`src/rtl/spi_pwm_host_master.sv`:
```
// spi_pwm_host_master
// SPI mode-0 master that turns single-beat level write/read requests into the
// 7-channel SPI PWM driver's byte protocol, and returns a one-cycle response.
// Every SPI phase lasts HALF_PERIOD system clocks so the driver's sclk edge
// detector sees each edge. HALF_PERIOD must be 2 or more.
//
// Ports:
//   clk, reset            system clock, synchronous active-high reset
//   req_valid/req_ready   request handshake (ready only while idle)
//   req_write             1 = write level, 0 = read level
//   req_addr, req_data    channel (7 passed through) and write level
//   rsp_valid, rsp_data   completion pulse; read result (0x00 for writes)
//   sclk, cs, mosi        SPI outputs (sclk idle low, cs active low)
//   miso                  SPI input, same clock domain as the driver
module spi_pwm_host_master #(
    parameter int unsigned HALF_PERIOD = 4
) (
    input  logic       clk,
    input  logic       reset,
    input  logic       req_valid,
    output logic       req_ready,
    input  logic       req_write,
    input  logic [2:0] req_addr,
    input  logic [7:0] req_data,
    output logic       rsp_valid,
    output logic [7:0] rsp_data,
    output logic       sclk,
    output logic       cs,
    output logic       mosi,
    input  logic       miso
);

    localparam int unsigned CntW = (HALF_PERIOD > 1) ? $clog2(HALF_PERIOD) : 1;
    localparam logic [CntW-1:0] CntLast = CntW'(HALF_PERIOD - 1);

    typedef enum logic [2:0] {
        StIdle,
        StSetup,
        StHigh,
        StLow,
        StHold,
        StGap
    } state_e;

    state_e          state_q, state_d;
    logic [CntW-1:0] cnt_q, cnt_d;
    logic [4:0]      bit_q, bit_d;      // 1-based index of the bit on the wire
    logic [23:0]     frame_q, frame_d;  // MSB is the bit currently driven
    logic            write_q, write_d;
    logic [7:0]      cap_q, cap_d;
    logic            rsp_valid_d;
    logic [7:0]      rsp_data_d;

    logic half_done;
    logic last_bit;
    logic capture;

    assign half_done = (cnt_q == CntLast);
    assign last_bit  = (bit_q == (write_q ? 5'd16 : 5'd24));
    // The driver loads the level on fall 9, so rise 10 carries bit 7 and rise 17 bit 0.
    assign capture   = !write_q && (state_q == StHigh) && half_done &&
                       (bit_q >= 5'd10) && (bit_q <= 5'd17);

    assign req_ready = (state_q == StIdle) && !reset;

    always_comb begin
        state_d     = state_q;
        cnt_d       = cnt_q;
        bit_d       = bit_q;
        frame_d     = frame_q;
        write_d     = write_q;
        cap_d       = cap_q;
        rsp_valid_d = 1'b0;
        rsp_data_d  = rsp_data;

        if (capture) begin
            cap_d = {cap_q[6:0], miso};
        end
        if (state_q != StIdle) begin
            cnt_d = half_done ? '0 : cnt_q + 1'b1;
        end

        unique case (state_q)
            StIdle: begin
                if (req_valid) begin
                    state_d = StSetup;
                    cnt_d   = '0;
                    write_d = req_write;
                    cap_d   = '0;
                    frame_d = req_write ? {1'b1, 4'b0000, req_addr, req_data, 8'h00}
                                        : {1'b0, 4'b0000, req_addr, 16'h0000};
                end
            end
            StSetup: begin
                if (half_done) begin
                    state_d = StHigh;
                    bit_d   = 5'd1;
                end
            end
            StHigh: begin
                if (half_done) begin
                    state_d = StLow;
                    frame_d = {frame_q[22:0], 1'b0};
                end
            end
            StLow: begin
                if (half_done) begin
                    if (last_bit) begin
                        state_d = StHold;
                    end else begin
                        state_d = StHigh;
                        bit_d   = bit_q + 5'd1;
                    end
                end
            end
            StHold: begin
                if (half_done) begin
                    state_d = StGap;
                end
            end
            StGap: begin
                if (half_done) begin
                    state_d     = StIdle;
                    rsp_valid_d = 1'b1;
                    rsp_data_d  = write_q ? 8'h00 : cap_q;
                end
            end
            default: begin
                state_d = StIdle;
            end
        endcase
    end

    // SPI pins are registered from the next state so they never glitch.
    always_ff @(posedge clk) begin
        if (reset) begin
            state_q   <= StIdle;
            cnt_q     <= '0;
            bit_q     <= '0;
            frame_q   <= '0;
            write_q   <= 1'b0;
            cap_q     <= '0;
            rsp_valid <= 1'b0;
            rsp_data  <= 8'h00;
            sclk      <= 1'b0;
            cs        <= 1'b1;
            mosi      <= 1'b0;
        end else begin
            state_q   <= state_d;
            cnt_q     <= cnt_d;
            bit_q     <= bit_d;
            frame_q   <= frame_d;
            write_q   <= write_d;
            cap_q     <= cap_d;
            rsp_valid <= rsp_valid_d;
            rsp_data  <= rsp_data_d;
            sclk      <= (state_d == StHigh);
            cs        <= !(state_d inside {StSetup, StHigh, StLow, StHold});
            mosi      <= (state_d inside {StSetup, StHigh, StLow}) && frame_d[23];
        end
    end

endmodule

```
`config.mk`:
```
export PLATFORM = ihp-sg13g2
export DESIGN_NAME = spi_pwm_host_master
export DESIGN_NICKNAME = d
export VERILOG_FILES = /design/src/rtl/spi_pwm_host_master.sv
export SDC_FILE = /design/constraint.sdc
export NUM_CORES = 1
export LEC_CHECK = 0
export CELL_PAD_IN_SITES_DETAIL_PLACEMENT = 0
export CELL_PAD_IN_SITES_GLOBAL_PLACEMENT = 1
export CORE_AREA = 30 30 126 129
export CTS_BUF_LIST = sg13g2_buf_4
export DETAILED_ROUTE_END_ITERATION = 8
export DIE_AREA = 0 0 156 159
export DONT_BUFFER_PORTS = 1
export PLACE_DENSITY_LB_ADDON = 0.1
export SLEW_MARGIN = 40
export SYNTH_ARGS = -nofsm -noshare
export SYNTH_HDL_FRONTEND = slang
export SYNTH_SLANG_ARGS = --single-unit
```
`constraint.sdc`:
```
create_clock -name clk -period 2.1 [get_ports clk]
set_input_delay 0.525 -clock clk [delete_from_list [all_inputs] [get_ports clk]]
set_output_delay 0.525 -clock clk [all_outputs]
set_load 0.005 [all_outputs]
```
Word level (Yosys, flattened, before mapping)

Cells that the tools add are included.

Output and inout port bits: 13
Word-level logic and storage cells: 79
Register bits: 55
Input bits: 16

Magnitude comparators: 2
Bitwise logic cells: 1
Add/subtract/negate cells: 2
Reduce and logical (&&, ||, !) cells: 20
Muxes and demuxes: 26
Eq/ne operators: 16

Operators by type and width:

| kind                | count |
|---|---|
| $mux 24             | 3 |
| $pmux 24 s2         | 1 |
| $mux 8              | 4 |
| $mux 3              | 7 |
| $pmux 3 s6          | 1 |
| $mux 5              | 3 |
| $eq 3x2->1 const B  | 4 |
| $ne 2x2->1 const B  | 5 |
| $pmux 5 s2          | 1 |
| $eq 3x3->1 const B  | 3 |
| $mux 2              | 4 |
| $eq 3x1->1 const B  | 2 |
| $logic_and 1x1->1   | 6 |
| $reduce_bool 3->1   | 2 |
| $add 5x1->5 const B | 1 |
| $eq 5x5->1          | 1 |
| $ge 5x4->1 const B  | 1 |
| $le 5x5->1 const B  | 1 |
| $mux 4              | 1 |
| $reduce_and 2->1    | 2 |
| $reduce_and 4->1    | 1 |
| $reduce_bool 2->1   | 2 |
| $reduce_bool 4->1   | 1 |
| $logic_not 1->1     | 3 |
| 7 further kinds     | 7 |

Depth between registers and ports, before layout

Gate-level depths: netlist of run 1.

Depth in word-level cells: 8
Depth in mapped cells: 6
Depth with buffers taken out: 4

Worst setup path before layout of run 1

Ideal clock, no wire load.

Kind: input to output
Start point: in reset
End point: out req_ready
Cell stages on the path: 3
Data arrival time: 0.886 ns
Required time: 1.575 ns
Setup slack: 0.689 ns
Buffers on the path: 2
Cells stage by stage: buf_1 > buf_1 > nor2_1

Cells in the longest elaborated chain, start to end: 2

Ends and longest elaborated chain:

| item              | line | text |
|---|---|---|
| start, declared   | 19   | `input logic reset,` |
| $logic_not 1->1   | 64   | `assign req_ready = (state_q == StIdle) && !reset;` |
| $logic_and 1x1->1 | 64   |  |
| end, declared     | 21   | `output logic req_ready,` |

Every way passes these cells.

Worst setup path after layout of run 1

Start point: reg state_q[0]
End point: out req_ready

Cells in the longest elaborated chain, start to end: 2

Ends and longest elaborated chain:

| item                   | line | text |
|---|---|---|
| start, declared        | 45   | `state_e state_q, state_d;` |
| start signal, assigned | 137  | `state_q <= StIdle;` |
| start signal, assigned | 149  | `state_q <= state_d;` |
| $logic_not 3->1        | 64   |  |
| $logic_and 1x1->1      | 64   |  |

Every way passes these cells.

==> run metrics, run 1 <==
Power, Total 1.63 mW; Total Wirelength 7050 um; Critical Path AT 0.90 ns; WL/cell 26.0 um; Worst R2R Setup Slack 0.74 ns; Leak Pwr 320 nW; post-synth top area share 0.569; CP Class reg2out; Vias 1594; min Tclk post-route 1.43 ns; max-fanout violation count 0; layout cell share with drive strength beyond 1 0.0554; total grt overflow 0; CTS Buffer Depth 2; Layout area overhead 10.0%; maximum vdd drop 2.57 mV; Worst Max-Slew Pin Slew 0.458 ns; Slew Limit Fails 0; max frequency 700 MHz; CTS Buf Count 9; clk sinks 47; Root Driver buf_4; final worst-path cycle share 0.680; crit end category primary output; CTS-repair resized insts 0; core area 0.00939 mm2; sequential-to-total area share from yosys stat 0.569; P per Cell Area 367 mW/mm2; Synth Flop Type dfrbpq_1; die area 0.0248 mm2; Yosys warning count 1; Rel. slew slack 0.817; post-DP HPWL 5380 um; Nets 288; unrepaired setup endpoints after global routing no; # setup viols final 0; Metal4 wire len 10 um; cells taking the most area after synthesis dfrbpq_1 57%, a21oi_1 5.4%, a22oi_1 5.1%, nand3_1 4.7%, mux2_1 4.0%; Synth Register Bits 47; Yosys top cell by area dfrbpq_1; Max Cap Viol 0; IO Port Bufs 0; Min-Delay Path Class reg2reg; slowest CP cell or3_1; worst path bufs/invs 1; critical-path maximum fanout 8; number of DRC markers in iteration 0 65; startpoint types flop; delay-heaviest family, CP simple AND/OR/NAND/NOR gates; drt first pass iters 4; number of diodes 0; worst-path cell chain buf_1 > or3_1 > nor2_1; Hold Vio Cnt, Final 0; Reg clk slew, reported paths 0.05 ns; Die H 159 um; setup TNS 0 ns; Syn Area/Cell 18.7 um2; Die X 156 um; vias in the first global route 1686; initial antenna violation count 0; largest net degree at the start of global routing 28; Worst-Skew Late Latency 0.23 ns; crit-path max cell delay 0.21 ns; count leader, synth dfrbpq_1; # IOs 29; Netlist cell types 34; H-Tree Depth 3; Worst Clk Skew 0.00476 ns; Req. time, crit path 1.57 ns; Via-to-Cell Ratio 5.88; # DRC 0; total track usage 0.0411; Post-CTS Setup Inserts 0; WL Metal3 3060 um; Max Used Layer Metal4; remaining antenna violation count after routing 0; Commonest cells post-synth 47 x dfrbpq_1, 24 x a21oi_1, 21 x nand3_1; wire length on Metal2 3990 um; first-pass GRT wire length 11300 um; Hold-fix buffers, CTS 0; Tapcells 0; Post-Synthesis Cell Area 0.00405 mm2; Initial Util 0.431; routability cong. 0.480; outcome completed; # rows 26; CTS tree built; Post-Synthesis Cells 217
-- kinds of logic after synthesis --
family | after synthesis | share of synthesized area
muxes | 9 | 0.0403
xor gates and xnor gates | 7 | 0.0251
buffers and inverters | 27 | 0.0556
DFF | 47 | 0.569
and+or+nand+nor | 77 | 0.185
other | 1 | 0.00179
AOI/OAI and AO/OA | 49 | 0.123
-- metal layers --
metal | track usage | vias to the layer above
Metal1 | - | 866
Metal4 | 0 | 0
Metal2 | 0.107 | 724
Metal5 | 0 | -
Metal3 | 0.0619 | 4
-- cell type report --
cell class,count,area (um2)
Clock buffer,9,131
Clock inverter,1,5.44
Timing Repair Buffer,12,87.1
Inverter,13,72.6
Multi-Input combinational cell,142,1510
Fill cell,562,4940
Tie cell,47,341
Sequential cell,47,2300
-- worst min-delay path: cells and delay by family (launching register included) --
kind	cells	cell delay, ns
compound gates	1	0.05
flops	1	0.18
simple gates	1	0.04
-- through the flow --
stage / cells / utilization / hold WS [ns] / instance area, um2 / setup WS (ns)
2_1_floorplan: 263 / - / 0.273 / 4380 / 0.689
3_3_place_gp: 261 / 0.460 / 0.274 / 4320 / 0.716
3_5_place_dp: 261 / 0.460 / 0.290 / 4320 / 0.746
4_1_cts: 271 / 0.474 / 0.304 / 4450 / 0.636
5_1_grt: 271 / 0.474 / 0.316 / 4450 / 0.561
6_report: 271 / 0.474 / 0.296 / 4450 / 0.671
-- cell usage in the layout (no fill, tap or decap), types with 3 or more instances in the layout --
cell      Yosys  final
nand2b_1      3      3
a22oi_1      19     19
nor3_1        4      4
mux2_1        9      9
a21oi_1      24     24
xnor2_1       6      6
nor2_1        9      9
and2_1       14     14
nand2_1       6      6
tiehi         1     47
buf_4         1      9
buf_1         9     12
a221oi_1      3      3
nand3_1      21     21
inv_1        12     13
dfrbpq_1     47     47
nor2b_1       4      4
-- registers in the layout (all words and copies together), names as in the netlist --
name	flops
frame_q	16
cap_q	8
rsp_data	8
bit_q	5
state_q	3
cnt_q	2
cs	1
mosi	1
rsp_valid	1
sclk	1
write_q	1
-- power breakdown --
group | switching [mW] | internal (mW)
Sequential | 0.00714 | 1.23
Clock | 0.192 | 0.159
Combinational | 0.0342 | 0.0144
-- path summary, 6_finish.rpt --
kind / from / endpoint / depth (start not counted)
max: state_q[0] / req_ready / 3
min: frame_q[13] / frame_q[13] / 2
max reg2reg: state_q[0] / frame_q[10] / 5
min reg2reg: frame_q[13] / frame_q[13] / 2
(Power assumes the default switching activity.)
==> run 2: changes to the inputs <==
- ABC_AREA: unset -> 1
- CORE_AREA: 30 30 126 129 -> 30 30 127 130
- DIE_AREA: 0 0 156 159 -> 0 0 157 160
- clock period: 2.1 -> 1.25 ns (I/O delays scaled with it)
==> run metrics, run 2 <==
Syn Area/Cell 16.0 um2 (-14%); Leak Pwr 316 nW (-1.3%); WL/cell 21.4 um (-18%); wire length on Metal2 3860 um (-3.3%); Internal Pwr Total 2.36 mW (+69%); max-fanout violation count 0 (unchanged); Nets 333 (+16%); Design Area, Final 0.00456 mm2 (+2.3%); count leader, synth dfrbpq_1; Slew Limit Fails 0 (unchanged); Root Driver buf_4; CP Class reg2reg; Total Wirelength 6780 um (-3.9%); P per Cell Area 606 mW/mm2 (+65%); Via-to-Cell Ratio 5.31 (-9.7%); Req. time, crit path 1.37 ns (-0.20 ns); Synth Register Bits 47 (unchanged); maximum vdd drop 6.53 mV (+150%); Layout area overhead 10.8%; remaining antenna violation count after routing 0 (unchanged); biggest regs frame_q (16), cap_q (8), rsp_data (8); total grt overflow 0 (unchanged); Worst-Skew Late Latency 0.23 ns (about the same); Rel. slew slack 0.930 (+0.112); CTS tree built; Post-Synthesis Cell Area 0.00411 mm2 (+1.6%); DP Area 0.00440 mm2 (+2.0%); Synth Flop Type dfrbpq_1; Multi-input gate area 0.00151 mm2 (-0.48%); Metal4 wire len 12 um (+20%); # rows 26 (unchanged); Switching Share 0.144 (+0.000818); CTS Buffer Depth 2 (unchanged); die area 0.0251 mm2 (+1.3%); total net switching power 0.396 mW (+70%); Yosys warning count 1 (unchanged); initial antenna violation count 0 (unchanged); number of diodes 0 (unchanged); WL Metal3 2910 um (-4.9%); cells taking the most area after synthesis dfrbpq_1 56%, nand2_1 7.8%, a21oi_1 6.0%, nand3_1 6.0%, nor2_1 4.2%; max reg flops 16 (unchanged); Post-Synthesis Cells 257 (+18%); Critical Path AT 1.23 ns (+0.33 ns); crit end category flop; Power, Total 2.76 mW (+69%); Netlist cell types 26 (-24%); Min-Delay Path Class in2reg; flip-flop and latch area 0.00230 mm2 (unchanged); # DRC 0 (unchanged); Layout Cells excl Fill 316 (+17%); Worst Max-Slew Pin Slew 0.177 ns (-0.281 ns); final worst-path cycle share 0.887; Clock power frac 0.211 (-0.004); # setup viols final 0 (unchanged); number of DRC markers in iteration 0 56 (-14%); Max Cap Viol 0 (unchanged); Yosys top cell by area dfrbpq_1; post-synth top area share 0.560 (-0.00906); Reg clk slew, reported paths 0.04 ns (about the same); total track usage 0.0393 (-0.00182); CTS Buf Count 9 (unchanged); Top reg by flops frame_q; min Tclk post-route 1.11 ns; part of the power in registers 0.752 (-0.003); startpoint types flop; Initial Util 0.434 (+0.00260); Vias 1679 (+5.3%); Die X 157 um (+0.64%); Worst Clk Skew 0.00388 ns (-0.000879 ns); critical-path maximum fanout 8 (unchanged); largest net degree at the start of global routing 26 (-7.1%); unrepaired setup endpoints after global routing no; Hold-fix buffers, CTS 0 (unchanged); Comb power frac 0.037 (+0.007); layout cell share with drive strength beyond 1 0.0918 (+0.0364); Die H 160 um (+0.63%); setup TNS 0 ns (unchanged); IO Port Bufs 0 (unchanged); total placed cells including tap cells 304 (+16%); vias in the first global route 1741 (+3.3%); Commonest cells post-synth 47 x dfrbpq_1, 44 x nand2_1, 27 x a21oi_1, 27 x nand3_1; outcome completed; most frequent cells in the layout 47 x dfrbpq_1, 47 x tiehi, 44 x nand2_1; Hold Vio Cnt, Final 0 (unchanged); max frequency 902 MHz; drt first pass iters 4 (unchanged); fillcell total 585 (+4.1%); clk sinks 47 (unchanged); # IOs 29 (unchanged); post-DP HPWL 5220 um (-3.0%); sequential-to-total area share from yosys stat 0.560 (-0.00906); core area 0.00948 mm2 (+1.0%); H-Tree Depth 3 (unchanged); Tapcells 0 (unchanged); routability cong. 0.488 (+1.6%); first-pass GRT wire length 10800 um (-3.8%)
[run 2: layout make-up]
type,count,area share
clock buffer,9,0.0287
clock inverter,1,0.00119
sequential,47,0.505
multi-input combinational,171,0.331
inverter,28,0.0350
timing repair buffer,13,0.0243
tie,47,0.0749
[run 2: path summary, 6_finish.rpt]
path	startpoint	end	slack, ns	depth (start not counted)
max	state_q[2]	frame_q[21]	0.14	8
min	reset	frame_q[17]	0.13	1
max reg2reg	state_q[2]	frame_q[21]	0.14	8
min reg2reg	cap_q[7]	cap_q[7]	0.30	2
[run 2: worst max-delay path, cell delays in order, from the launching register on]
cell	delay, ns
dfrbpq_1	0.24
nor3_2	0.14
nand2_2	0.11
nand2_1	0.10
inv_2	0.07
buf_2	0.09
buf_2	0.11
a22oi_1	0.09
nor2_1	0.04
[run 2: metal layers]
metal   global-route usage  part of all wire  up-vias
Metal3              0.0610              0.43        4
Metal2              0.0998              0.57      711
Metal5                   0                 0        -
Metal4                   0            0.0018        0
Metal1                   -                 -      964
[run 2: repair_timing]
action / in CTS / in global routing
setup endpoints to repair: 0 / 8
setup buffers: 0 / 2
endpoints found under the hold margin: 0 / 0
gates resized for setup: 0 / 1
[run 2: kinds of logic (layout without fill, tap and decap cells)]
logic type	count (synthesis)	after routing	synth area share
buffers and inverters	38	51	0.0724
DFF	47	47	0.560
and+or+nand+nor	115	115	0.231
other	1	47	0.00176
AOI/OAI and AO/OA	54	54	0.128
xor gates and xnor gates	2	2	0.00706
[run 2: metrics by stage]
| step | util | setup slack, ns | hold slack, ns |
|---|---|---|---|
| global route | 0.480 | 0.0302 | 0.109 |
| global placement | 0.463 | 0.158 | 0.280 |
| CTS | 0.479 | 0.0185 | 0.131 |
| finish | 0.480 | 0.142 | 0.130 |
| detailed placement | 0.464 | 0.0265 | 0.282 |
| floorplan | - | 0.271 | 0.266 |
[run 2: power groups by stage]
stage / logic [mW] / registers, mW / clock network, mW
final: 0.103 / 2.08 / 0.581
after global routing: 0.119 / 2.07 / 0.656
after CTS: 0.0991 / 2.07 / 0.609
after detailed placement: 0.0988 / 2.10 / 0
after global placement: 0.0984 / 2.10 / 0
after floorplan: 0.0915 / 2.10 / 0
==> run 3: changes to the inputs <==
- CORE_AREA: 30 30 127 130 -> 30 30 133 136
- DIE_AREA: 0 0 157 160 -> 0 0 163 166
==> run metrics, run 3 (synthesis gave the netlist of run 2 again) <==
outcome completed; Hold-fix buffers, CTS 0 (unchanged); Switching Share 0.147 (+0.00301); number of DRC markers in iteration 0 68 (+21%); H-Tree Depth 3 (unchanged); final worst slack 0.118 ns (-0.0238 ns); Util after Layout 0.436 (-0.0443); clk sinks 47 (unchanged); Die H 166 um (+3.8%); total grt overflow 0 (unchanged); CTS Buffer Depth 2 (unchanged); Die X 163 um (+3.8%); Worst R2R Setup Slack 0.12 ns (-0.02 ns); Slew Limit Fails 0 (unchanged); routability cong. 0.482 (-1.3%); slowest CP cell dfrbpq_1; Comb power frac 0.038 (about the same); WL/cell 22.6 um (+5.4%); Min-Delay Path Class in2reg; first-pass GRT wire length 11100 um (+2.9%); die area 0.0271 mm2 (+7.7%); Top reg by flops frame_q; unrepaired setup endpoints after global routing no; min Tclk post-route 1.13 ns (+0.0238 ns); Reg clk slew, reported paths 0.04 ns (about the same); setup TNS 0 ns (unchanged); remaining antenna violation count after routing 0 (unchanged); core area 0.0105 mm2 (+11%); max frequency 883 MHz (-2.1%); Layout Cells excl Fill 315 (-0.32%); CTS-repair resized insts 0 (unchanged); maximum vdd drop 7.08 mV (+8.4%); max-fanout violation count 0 (unchanged); IO Port Bufs 0 (unchanged); total net switching power 0.406 mW (+2.5%); Total Wirelength 7120 um (+5.0%); Clock power frac 0.213 (+0.002); crit end category flop; Internal Pwr Total 2.36 mW (about the same); Max Cap Viol 0 (unchanged); Worst-Skew Late Latency 0.23 ns (about the same); worst path bufs/invs 2 (-1); pre-CTS setup slack 0.104 ns (+0.0777 ns); crit-path max cell delay 0.24 ns (about the same); Initial Util 0.392 (-0.0414); layout cell share with drive strength beyond 1 0.0825 (-0.00923); vias in the first global route 1815 (+4.3%); total placed cells including tap cells 305 (+0.33%); biggest regs frame_q (16), cap_q (8), rsp_data (8); Multi-input gate area 0.00151 mm2 (unchanged); critical-path maximum fanout 8 (unchanged); drt first pass iters 4 (unchanged); post-DP HPWL 5450 um (+4.4%); max reg flops 16 (unchanged); # IOs 29 (unchanged); Via-to-Cell Ratio 5.40 (+1.6%); most frequent cells in the layout 47 x dfrbpq_1, 47 x tiehi, 44 x nand2_1; Req. time, crit path 1.37 ns (about the same); Critical Path AT 1.25 ns (+0.02 ns); Root Driver buf_4; # DRC 0 (unchanged); Worst Max-Slew Pin Slew 0.215 ns (+0.0381 ns); Hold Vio Cnt, Final 0 (unchanged); worst-path cell chain nor2_2 > nand3_1 > nand2_1 > inv_2 > buf_8 > a22oi_1 > nor2_1; Layout area overhead 11.2%; final worst-path cycle share 0.906 (+0.0190); Leak Pwr 378 nW (+20%); Vias 1700 (+1.3%); part of the power in registers 0.749 (-0.003); # setup viols final 0 (unchanged); startpoint types flop; CTS tree built; Tapcells 0 (unchanged); fillcell total 666 (+14%); flip-flop and latch area 0.00230 mm2 (unchanged); CP Class reg2reg; P per Cell Area 606 mW/mm2 (about the same); Power, Total 2.77 mW (+0.43%); initial antenna violation count 0 (unchanged); Nets 332 (-0.30%); Worst Clk Skew 0.00567 ns (+0.00179 ns); Rel. slew slack 0.914 (-0.0152); Post-CTS Setup Inserts 0 (unchanged); number of diodes 0 (unchanged); largest net degree at the start of global routing 26 (unchanged); delay-heaviest family, CP simple AND/OR/NAND/NOR gates; # rows 27 (+3.8%); total track usage 0.0370 (-0.00232); CTS Buf Count 9 (unchanged)
[run 3: worst paths after layout]
path                            depth (start not counted)  startpoint           to
worst max-delay path                                    7  state_q[0]  frame_q[21]
worst min-delay path                                    1       reset  frame_q[16]
worst max register to register                          7  state_q[0]  frame_q[21]
worst min register to register                          2    cap_q[7]     cap_q[7]
[run 3: worst register-to-register path, stage delays in order, from the launching register on]
cell	delay, ns
dfrbpq_1	0.24
nor2_2	0.09
nand3_1	0.20
nand2_1	0.14
inv_2	0.12
buf_8	0.11
a22oi_1	0.08
nor2_1	0.04
[run 3: power groups by stage]
stage               Clock, mW  Combinational [mW]  Sequential (mW)
floorplan                   0              0.0915             2.10
global placement            0               0.105             2.10
detailed placement          0               0.105             2.10
CTS                     0.624               0.106             2.07
global route            0.667               0.122             2.07
finish                  0.591               0.106             2.07
[run 3: layout make-up]
type                       instances  share of cell area
sequential                        47               0.504
multi-input combinational        171               0.329
tie                               47              0.0746
inverter                          28              0.0349
clock buffer                       9              0.0286
timing repair buffer              12              0.0278
clock inverter                     1             0.00119
[run 3: metal layers]
metal	GRT usage	wire (um)	vias to the layer above
Metal1	-	-	960
Metal2	0.0917	3930	726
Metal3	0.0592	3130	14
Metal4	0	53	0
Metal5	0	0	-
[run 3: metrics by stage]
stage | hold WS [ns] | cell area (um2)
3_3_place_gp | 0.275 | 4440
4_1_cts | 0.129 | 4570
3_5_place_dp | 0.279 | 4440
6_report | 0.130 | 4570
5_1_grt | 0.114 | 4570
2_1_floorplan | 0.266 | 4450
